[src/rtl/imem_fetch_ctrl_pkg.sv]
// Shared widths and types for the instruction-fetch path.
// Fetch packets carry the byte PC alongside the word so decode never has to
// reconstruct it.
package imem_fetch_ctrl_pkg;

  localparam int IMEM_ADDR_WIDTH = 16;
  localparam int IMEM_DATA_WIDTH = 32;
  localparam int IMEM_INST_BYTES = IMEM_DATA_WIDTH / 8;

  typedef logic [IMEM_ADDR_WIDTH-1:0] imem_addr_t;
  typedef logic [IMEM_DATA_WIDTH-1:0] imem_data_t;

  typedef struct packed {
    imem_addr_t pc;
    imem_data_t inst;
  } fetch_pkt_t;

  // Word-aligns a byte address (low two bits dropped).
  function automatic imem_addr_t word_align(imem_addr_t a);
    return a & ~imem_addr_t'(3);
  endfunction

endpackage

[src/rtl/imem_if.sv]
// Instruction memory port: ena/addr issued by the fetch controller, dout
// returned by the memory one cycle later (synchronous read).
interface imem_if;

  logic                                       ena;
  logic [imem_fetch_ctrl_pkg::IMEM_ADDR_WIDTH-1:0] addr;
  logic [imem_fetch_ctrl_pkg::IMEM_DATA_WIDTH-1:0] dout;

  modport ctrl_port (output ena, output addr, input dout);
  modport mem_port  (input ena, input addr, output dout);

endinterface

[src/rtl/imem_fetch_ctrl_fifo.sv]
// fetch_fifo: small synchronous FIFO of fetch packets.
// Flush wins over push/pop. Any DEPTH >= 2 works (pointers wrap explicitly,
// so DEPTH need not be a power of two). Storage is reset so the head reads
// zero out of reset.
module fetch_fifo
  import imem_fetch_ctrl_pkg::*;
#(
  parameter int DEPTH = 2
) (
  input  logic                       clk,
  input  logic                       rst,
  input  logic                       push,
  input  logic                       pop,
  input  logic                       flush,
  input  fetch_pkt_t                 din,
  output fetch_pkt_t                 dout,
  output logic                       empty,
  output logic [$clog2(DEPTH+1)-1:0] count
);

  localparam int PW = (DEPTH > 1) ? $clog2(DEPTH) : 1;
  localparam int CW = $clog2(DEPTH + 1);

  fetch_pkt_t    mem [DEPTH];
  logic [PW-1:0] rd_ptr, wr_ptr;
  logic          full, do_push, do_pop;

  function automatic logic [PW-1:0] ptr_inc(logic [PW-1:0] p);
    return (p == PW'(DEPTH - 1)) ? '0 : p + 1'b1;
  endfunction

  assign empty   = (count == '0);
  assign full    = (count == CW'(DEPTH));
  assign do_pop  = pop & ~empty;
  assign do_push = push & (~full | do_pop);
  assign dout    = mem[rd_ptr];

  // Pointer and occupancy tracking; flush empties the FIFO in one edge.
  always_ff @(posedge clk or posedge rst) begin
    if (rst) begin
      rd_ptr <= '0;
      wr_ptr <= '0;
      count  <= '0;
    end else if (flush) begin
      rd_ptr <= '0;
      wr_ptr <= '0;
      count  <= '0;
    end else begin
      if (do_push) wr_ptr <= ptr_inc(wr_ptr);
      if (do_pop)  rd_ptr <= ptr_inc(rd_ptr);
      count <= count + CW'(do_push) - CW'(do_pop);
    end
  end

  // Entry storage; written only on an accepted push.
  always_ff @(posedge clk or posedge rst) begin
    if (rst) begin
      for (int i = 0; i < DEPTH; i++) mem[i] <= '0;
    end else if (do_push && !flush) begin
      mem[wr_ptr] <= din;
    end
  end

  // The fetch credit scheme must never deliver a word into a full FIFO.
  a_no_overflow: assert property (@(posedge clk) disable iff (rst)
    !(push && !flush && full && !pop));

endmodule

[src/rtl/imem_fetch_ctrl.sv]
// imem_fetch_ctrl: instruction-fetch sequencer.
// Owns the PC, issues one-word reads to imem, buffers returned words in
// fetch_fifo and presents {pc, inst} to decode over valid/ready.
// Redirects flush everything buffered or in flight and reload the PC.
// Optional: define IFETCH_PERF_EN to add perf_issue_cnt / perf_stall_cnt.
module imem_fetch_ctrl
  import imem_fetch_ctrl_pkg::*;
#(
  parameter logic [IMEM_ADDR_WIDTH-1:0] RESET_VECTOR = '0,
  parameter int                         FIFO_DEPTH   = 2
) (
  input  logic                       clk,
  input  logic                       rst,
  imem_if.ctrl_port                  imem,
  input  logic                       fetch_en,
  input  logic                       redirect_valid,
  input  logic [IMEM_ADDR_WIDTH-1:0] redirect_pc,
  output logic                       inst_valid,
  input  logic                       inst_ready,
  output logic [IMEM_ADDR_WIDTH-1:0] inst_pc,
  output logic [IMEM_DATA_WIDTH-1:0] inst,
`ifdef IFETCH_PERF_EN
  output logic [31:0]                perf_issue_cnt,
  output logic [31:0]                perf_stall_cnt,
`endif
  output logic                       busy
);

  localparam int CW = $clog2(FIFO_DEPTH + 1);

  typedef enum logic [1:0] {S_IDLE, S_FETCH, S_HALT} fetch_state_e;

  fetch_state_e state_q, state_d;
  imem_addr_t   pc_q;
  imem_addr_t   inflight_pc_q;
  logic         inflight_q;

  logic         issue, room, pop, push, empty;
  logic [CW-1:0] occ;
  fetch_pkt_t   push_pkt, head_pkt;

  // State register.
  always_ff @(posedge clk or posedge rst) begin
    if (rst) state_q <= S_IDLE;
    else     state_q <= state_d;
  end

  // Next state: fetch_en starts/stops issue; redirect never changes state.
  always_comb begin
    state_d = state_q;
    case (state_q)
      S_IDLE:  if (fetch_en)  state_d = S_FETCH;
      S_FETCH: if (!fetch_en) state_d = S_HALT;
      S_HALT:  if (fetch_en)  state_d = S_FETCH;
      default:                state_d = S_IDLE;
    endcase
  end

  // Outputs: issue only when the FIFO is guaranteed a slot for the word,
  // counting the in-flight word and crediting this cycle's pop.
  // A redirect suppresses issue and hides the FIFO head in the same cycle.
  always_comb begin
    inst_valid = !empty && !redirect_valid;
    pop        = inst_valid && inst_ready;
    room       = (int'(occ) + int'(inflight_q) - int'(pop)) < FIFO_DEPTH;
    issue      = (state_q == S_FETCH) && !redirect_valid && room;
    push       = inflight_q && !redirect_valid;
    imem.ena   = issue;
    imem.addr  = issue ? pc_q : '0;
  end

  // PC and in-flight tracking; redirect flushes the outstanding word.
  always_ff @(posedge clk or posedge rst) begin
    if (rst) begin
      pc_q          <= RESET_VECTOR;
      inflight_q    <= 1'b0;
      inflight_pc_q <= '0;
    end else if (redirect_valid) begin
      pc_q          <= word_align(redirect_pc);
      inflight_q    <= 1'b0;
    end else begin
      inflight_q <= issue;
      if (issue) begin
        pc_q          <= pc_q + IMEM_ADDR_WIDTH'(IMEM_INST_BYTES);
        inflight_pc_q <= pc_q;
      end
    end
  end

  assign push_pkt = '{pc: inflight_pc_q, inst: imem.dout};

  fetch_fifo #(.DEPTH(FIFO_DEPTH)) u_fifo (
    .clk   (clk),
    .rst   (rst),
    .push  (push),
    .pop   (pop),
    .flush (redirect_valid),
    .din   (push_pkt),
    .dout  (head_pkt),
    .empty (empty),
    .count (occ)
  );

  assign inst_pc = head_pkt.pc;
  assign inst    = head_pkt.inst;
  assign busy    = !empty || inflight_q;

`ifdef IFETCH_PERF_EN
  // Free-running event counters; wrap naturally, untouched by redirect.
  always_ff @(posedge clk or posedge rst) begin
    if (rst) begin
      perf_issue_cnt <= '0;
      perf_stall_cnt <= '0;
    end else begin
      if (issue)                    perf_issue_cnt <= perf_issue_cnt + 32'd1;
      if (inst_valid && !inst_ready) perf_stall_cnt <= perf_stall_cnt + 32'd1;
    end
  end
`endif

endmodule
[src/flat_wrapper.sv]
// flat-port wrapper written by rule: the top's interface ports become plain ports
module imem_fetch_ctrl_flat import imem_fetch_ctrl_pkg::*;
#(
  parameter logic [IMEM_ADDR_WIDTH-1:0] RESET_VECTOR = '0,
  parameter int                         FIFO_DEPTH   = 2
)
  (clk, rst, fetch_en, redirect_valid, redirect_pc, inst_valid, inst_ready, inst_pc, inst, busy, imem_ena, imem_addr, imem_dout);
  imem_if imem_i ();
  input  logic clk;
  input  logic rst;
  input  logic fetch_en;
  input  logic redirect_valid;
  input  logic [IMEM_ADDR_WIDTH-1:0] redirect_pc;
  output logic inst_valid;
  input  logic inst_ready;
  output logic [IMEM_ADDR_WIDTH-1:0] inst_pc;
  output logic [IMEM_DATA_WIDTH-1:0] inst;
  output logic busy;
  output wire logic [$bits(imem_i.ena)-1:0] imem_ena;
  output wire logic [$bits(imem_i.addr)-1:0] imem_addr;
  input wire logic [$bits(imem_i.dout)-1:0] imem_dout;
  assign imem_ena = imem_i.ena;
  assign imem_addr = imem_i.addr;
  assign imem_i.dout = imem_dout;
  imem_fetch_ctrl #(.RESET_VECTOR(RESET_VECTOR), .FIFO_DEPTH(FIFO_DEPTH)) u_core (.clk(clk), .rst(rst), .imem(imem_i), .fetch_en(fetch_en), .redirect_valid(redirect_valid), .redirect_pc(redirect_pc), .inst_valid(inst_valid), .inst_ready(inst_ready), .inst_pc(inst_pc), .inst(inst), .busy(busy));
endmodule
[config.mk]
export PLATFORM = asap7
export DESIGN_NAME = imem_fetch_ctrl_flat
export DESIGN_NICKNAME = d
export VERILOG_FILES = /design/src/rtl/imem_fetch_ctrl_pkg.sv /design/src/rtl/imem_if.sv /design/src/rtl/imem_fetch_ctrl_fifo.sv /design/src/rtl/imem_fetch_ctrl.sv /design/src/flat_wrapper.sv
export SDC_FILE = /design/constraint.sdc
export NUM_CORES = 1
export LEC_CHECK = 0
export BUFFER_PORTS_ARGS = -buffer_cell BUFx2_ASAP7_75t_R
export CAP_MARGIN = 10
export CORE_MARGIN = 1.2
export CORE_UTILIZATION = 32
export CORNER = BC
export DETAILED_ROUTE_END_ITERATION = 6
export SLEW_MARGIN = 10
export SYNTH_ARGS = -nofsm -noshare
export SYNTH_HDL_FRONTEND = slang
export SYNTH_SLANG_ARGS = --single-unit
[constraint.sdc]
# times in ps, capacitances in fF
create_clock -name clk -period 721 [get_ports clk]
set_input_delay 108.15 -clock clk [delete_from_list [all_inputs] [get_ports clk]]
set_output_delay 108.15 -clock clk [all_outputs]
set_load 10 [all_outputs]
==> flow_summary.toml, run 1 <==
[outcome]
status = "completed"

[power]
p_int_uw = 723
p_sw_frac = 0.379
netSwitchingPower_uw = 441
sequentialPowerShare = 0.369
p_total_mw = 1.16
power.share.clock = 0.248
p_per_area_mw_per_mm2 = 10100
ir_worst_vdd_uv = 2380
p_comb_frac = 0.383
p_leak_nw = 58.0

[placed_design]
numPortBuffers = 113
dp_hpwl_um = 1230
gp_congestion = 0.531

[detailed_routing]
detail-route-antenna-nets = 0
wl_per_cell_um = 1.84
wl_m4_um = 135
finalWirelength_um = 1880
viasPerCell = 6.19
vias = 6310
m3_length_um = 881
firstDrtPassIters = 4
drc = 0
wl_m2_um = 803
drt_iter0_markers = 144

[clock_tree]
cts_made_buffers = 17
clk_root_buffer_cell = "BUFx4"
ctsResizeCount = 0
postCtsSetupBuffers = 0
insertion_delay_ps = 62
clkTransAtPathRegs_ps = 13
htree_levels = 4
cts_tree = "done"
clock_path_buffers = 2
clock_sinks = 127
ctsHoldBuffers = 0

[sta]
fmax_ghz = 2.11
final.min_clock_period_ps = 475
maxSlewHeadroom = 0.359
hold_violations = 0
fin_worst_skew_ps = 4.21
period_share = 0.659
worstMarginPinSlew_ps = 205
finalSetupViolCount = 0
finalSetupTns_ps = 0
rsz0062_at_grt = "no"
slew_viol_final = 0

[cells_and_area]
syn2layout_area_growth_pct = 20.5
final_cell_mix = "OA21x2 (140), DFFASRHQNx1 (127), TIEHIx1 (127)"
drive_gt1_frac = 0.414
final_common_cell = "OA21x2"
nFillCells = 1519
fin_nets = 935
antenna_cells = 0

[global_route]
gr-usage-all-layers = 0.0599
grt_overflow = 0
grt_pass1_vias = 5933
grt_max_degree = 78
grt_pass1_wl_um = 3010

[setup_path]
crit_type = "input port to output port"
r2r_cells = 6
startpoint_type = "input port"
r2r_slack_ps = 400
end_kind = "output port"
cp_data_required_time_ps = 613
crit_arrival_ps = 367
path_max_fanout = 39

[synthesis]
synth_top_cell_by_area = "DFFASRHQNx1"
synth.avg_cell_area_sq_um = 0.144
synth_cells = 663
syn_area_sq_um = 95.6
yosysUniqueCellTypes = 35
ys_warn_count = 1
synth-seq-cells = 127
synth_top_area_frac = 0.504
synth_seq_area_share = 0.504
synth_area_leaders = "DFFASRHQNx1 (50%), OA21x2 (15%), NAND2x1 (10%), INVx1 (3.3%), OR2x2 (3.3%)"

[die]
die_w_um = 19.7
core-area_sq_um = 293
start_util = 0.326
die_h_um = 19.7
placementRows = 63
num_io_pins = 120
dieArea_sq_um = 387

[job]
cap_violations = 0

[hold_path]
min_path_cells = 1
hold_path.class = "register to register"
sequential cells by signal, indices dropped and copies added, names as in the netlist:
| name | flops |
|---|---|
| u_core.u_fifo.wr_ptr | 1 |
| u_core.u_fifo.mem | 92 |
| u_core.inflight_q | 1 |
| u_core.u_fifo.count | 2 |
| u_core.pc_q | 14 |
| u_core.u_fifo.rd_ptr | 1 |
| u_core.inflight_pc_q | 14 |
| u_core.state_q | 2 |
critical path, cell delays in order:
cell and delay (ps):
BUFx2 30, INVx1 37, AND3x1 27, OAI21x1 7, BUFx3 34, INVx2 53, AND2x2 27, BUFx2 26
through the flow:
| stage | std cells | hold slack (ps) | setup slack [ps] | util | instance area (sq um) |
|---|---|---|---|---|---|
| after floorplan | 792 | 38.4 | 364 | - | 101 |
| after global placement | 988 | 39.6 | 249 | 0.374 | 110 |
| after detailed placement | 988 | 39.8 | 250 | 0.374 | 110 |
| after CTS | 1019 | 40.1 | 249 | 0.392 | 115 |
| after global routing | 1020 | 40.5 | 230 | 0.393 | 115 |
| final | 1020 | 39.6 | 246 | 0.393 | 115 |
metal layers:
| layer | vias up | track usage |
|---|---|---|
| M7 | - | 0 |
| M6 | 0 | 0 |
| M5 | 2 | 0.0175 |
| M4 | 70 | 0.0212 |
| M3 | 254 | 0.113 |
| M2 | 3533 | 0.143 |
| M1 | 2451 | - |
Yosys cell counts:
cell,number
NAND2x1,109
OR3x2,1
AND5x1,2
BUFx3,10
OR2x2,36
AND3x1,8
OR5x1,1
AO31x2,1
XNOR2x2,3
AND4x1,1
AOI221x1,1
OA211x2,2
OR4x1,3
BUFx2,31
BUFx4f,1
OA31x2,1
OR3x1,12
AO21x1,23
OAI21x1,1
OA21x2,140
AO22x1,3
AO32x1,8
TIELOx1,1
AOI211x1,1
DFFASRHQNx1,127
BUFx6f,5
INVx2,2
AND2x4,1
INVx1,73
AND2x2,30
NOR2x1,6
AO221x1,2
AOI21x1,15
TIEHIx1,1
AO221x2,1
area by class of cell:
type	count	area (sq um)	area share
Sequential cell	127	48.1	0.418
Multi-Input combinational cell	412	40.1	0.348
Timing Repair Buffer	118	8.97	0.0778
Tie cell	131	5.73	0.0497
Clock buffer	19	3.83	0.0333
Tap cell	126	3.67	0.0319
Inverter	75	3.34	0.0290
Clock inverter	12	1.41	0.0123
cell families after synthesis:
group | count (synthesis) | share of synthesized area
DFF | 127 | 0.504
and+or+nand+nor | 210 | 0.194
buffers and inverters | 122 | 0.0763
AOI/OAI and AO/OA | 199 | 0.220
other | 2 | 0.000915
xor gates and xnor gates | 3 | 0.00503
final timing paths:
kind	end	start
max in group asynchronous	u_core.u_fifo.mem[35]	rst
max reg2reg	u_core.u_fifo.mem[54]	u_core.u_fifo.count[1]
min in group asynchronous	u_core.u_fifo.count[1]	rst
max	imem_addr[11]	redirect_valid
min reg2reg	u_core.u_fifo.mem[88]	u_core.u_fifo.mem[88]
min	u_core.u_fifo.mem[88]	u_core.u_fifo.mem[88]
power groups by stage:
stage                     Sequential, mW  Combinational (mW)  Clock [mW]
final                              0.430               0.446       0.289
after CTS                          0.431               0.449       0.292
after global placement             0.436               0.446           0
after floorplan                    0.432               0.386           0
after detailed placement           0.436               0.447           0
after global routing               0.435               0.464       0.302
(Power assumes the default switching activity.)
==> run 2: changes to the inputs <==
ABC_AREA = 1   (was unset)
clock period = 398 ps   (was 721 ps; I/O delays follow)
==> flow_summary.toml, run 2 <==
[setup_path]
end_kind = "output port"
path_max_fanout = 23
reg2reg_to = "u_core.u_fifo.mem[5]"
r2r_slack_ps = 123
startpoint_type = "register"
crit_start = "u_core.u_fifo.count[1]"
r2r_cells = 8
worstReg2RegStart = "u_core.u_fifo.count[1]"
crit_type = "register to output port"
cp_data_required_time_ps = 338
crit_arrival_ps = 317

[detailed_routing]
wl_per_cell_um = 1.80
firstDrtPassIters = 3
vias = 6109
detail-route-antenna-nets = 0
wl_m4_um = 146
wl_m2_um = 775
finalWirelength_um = 1820
drc = 0
viasPerCell = 6.06
m3_length_um = 831
drt_iter0_markers = 89

[cells_and_area]
antenna_cells = 0
syn2layout_area_growth_pct = 21.8
largest_reg_flops = 92
drive_gt1_frac = 0.288
nFillCells = 1488
final_cell_area_sq_um = 118
reg.largest.list = "u_core.u_fifo.mem (92), u_core.inflight_pc_q (14), u_core.pc_q (14)"
fin_nets = 922
final_cell_mix = "DFFASRHQNx1 (127), TIEHIx1 (127), BUFx2 (115)"
top_register = "u_core.u_fifo.mem"

[clock_tree]
cts_made_buffers = 17
postCtsSetupBuffers = 0
clkTransAtPathRegs_ps = 12
clock_path_buffers = 2
insertion_delay_ps = 62
htree_levels = 4
clock_sinks = 127
cts_tree = "done"
ctsResizeCount = 0
ctsHoldBuffers = 0
clk_root_buffer_cell = "BUFx4"

[sta]
hold_violations = 0
worstMarginPinSlew_ps = 176
fin_worst_skew_ps = 3.85
whs_ps = 8.79
final.min_clock_period_ps = 376
maxSlewHeadroom = 0.449
finalSetupTns_ps = 0
fmax_ghz = 2.66
rsz0062_at_grt = "no"
slew_viol_final = 0
period_share = 0.946
finalSetupViolCount = 0

[synthesis]
yosysUniqueCellTypes = 30
synth_common_cells = "DFFASRHQNx1 (127), NAND2x1 (110), OAI21x1 (93)"
synth_cells = 634
synth_top_cell_by_area = "DFFASRHQNx1"
yosysMostFrequentCell = "DFFASRHQNx1"
syn_area_sq_um = 96.5
ys_warn_count = 1
synth_top_flop_cell = "DFFASRHQNx1"
synth_area_leaders = "DFFASRHQNx1 (50%), OAI21x1 (11%), NAND2x1 (10%), AOI21x1 (5.4%), AND2x2 (3.7%)"
async_reset_ff_frac = 1.00
synth.avg_cell_area_sq_um = 0.152
synth_top_area_frac = 0.499
synth-seq-cells = 127
synth_seq_area_share = 0.499

[power]
ir_worst_vdd_uv = 5330
p_per_area_mw_per_mm2 = 19300
p_leak_nw = 57.1
p_total_mw = 2.27

[hold_path]
hold_path.class = "input port to register"
min_path_cells = 2
min_to = "u_core.state_q[0]"
min_from = "fetch_en"

[die]
start_util = 0.328
num_io_pins = 120
die_w_um = 19.8
die_h_um = 19.8
core-area_sq_um = 294
dieArea_sq_um = 391
placementRows = 63

[job]
cap_violations = 0

[outcome]
status = "completed"

[global_route]
grt_max_degree = 69
gr-usage-all-layers = 0.0597
grt_pass1_wl_um = 2960
grt_overflow = 0
grt_pass1_vias = 5724

[placed_design]
dp_hpwl_um = 1310
gp_congestion = 0.518
numPortBuffers = 113
placed_area_sq_um = 112
==> run 2: worst max-delay path, stage by stage (launching register included) <==
cell,delay (ps)
DFFASRHQNx1,50
INVx1,19
OA21x2,25
NAND2x2,16
OAI21x1,15
NAND2x2,48
BUFx6f,32
NOR2x2,12
BUFx2,27
==> run 2: kinds of logic (layout without fill, tap and decap cells) <==
family	after synthesis	in the layout	share of synthesized area
xor gates and xnor gates	10	10	0.0168
and+or+nand+nor	209	209	0.199
buffers and inverters	93	212	0.0639
other	2	131	0.000906
DFF	127	127	0.499
AOI/OAI and AO/OA	193	193	0.220
==> run 2: metrics by stage <==
stage	util	std cells	worst slack (ps)
final	0.400	1008	21.5
after detailed placement	0.381	976	76.4
after global placement	0.381	976	78.7
after global routing	0.400	1008	7.66
after CTS	0.400	1008	19.7
after floorplan	-	763	102
==> run 2: how the worst max path moves through the flow <==
stage	slack, ps	end
after floorplan	102	u_core.inflight_pc_q[10]
after global placement	79	imem_addr[5]
after detailed placement	76	imem_addr[6]
after CTS	20	imem_addr[6]
after global routing	8	imem_addr[5]
final	22	imem_addr[5]
==> run 2: layout make-up <==
cell class              instances  area [sq um]  share of cell area
multi-input cells             412          42.3               0.359
well taps                     126          3.67              0.0313
clock buffers                  26          4.97              0.0423
inverters                      52          2.39              0.0203
tie cells                     131          5.73              0.0487
clock inverters                 6         0.510             0.00434
flip-flops and latches        127          48.1               0.409
repair buffers                128          9.90              0.0842
==> run 2: power by group <==
group          switching [mW]  leakage (nW)  internal (mW)
Combinational           0.539          37.0          0.302
Sequential              0.150          15.0          0.720
Clock                   0.203          5.04          0.352
==> run 2: routing by layer <==
layer,global-route usage,part of all wire
M7,0,0
M6,0,0
M5,0.0184,0.035
M4,0.0241,0.080
M3,0.111,0.46
M2,0.141,0.43
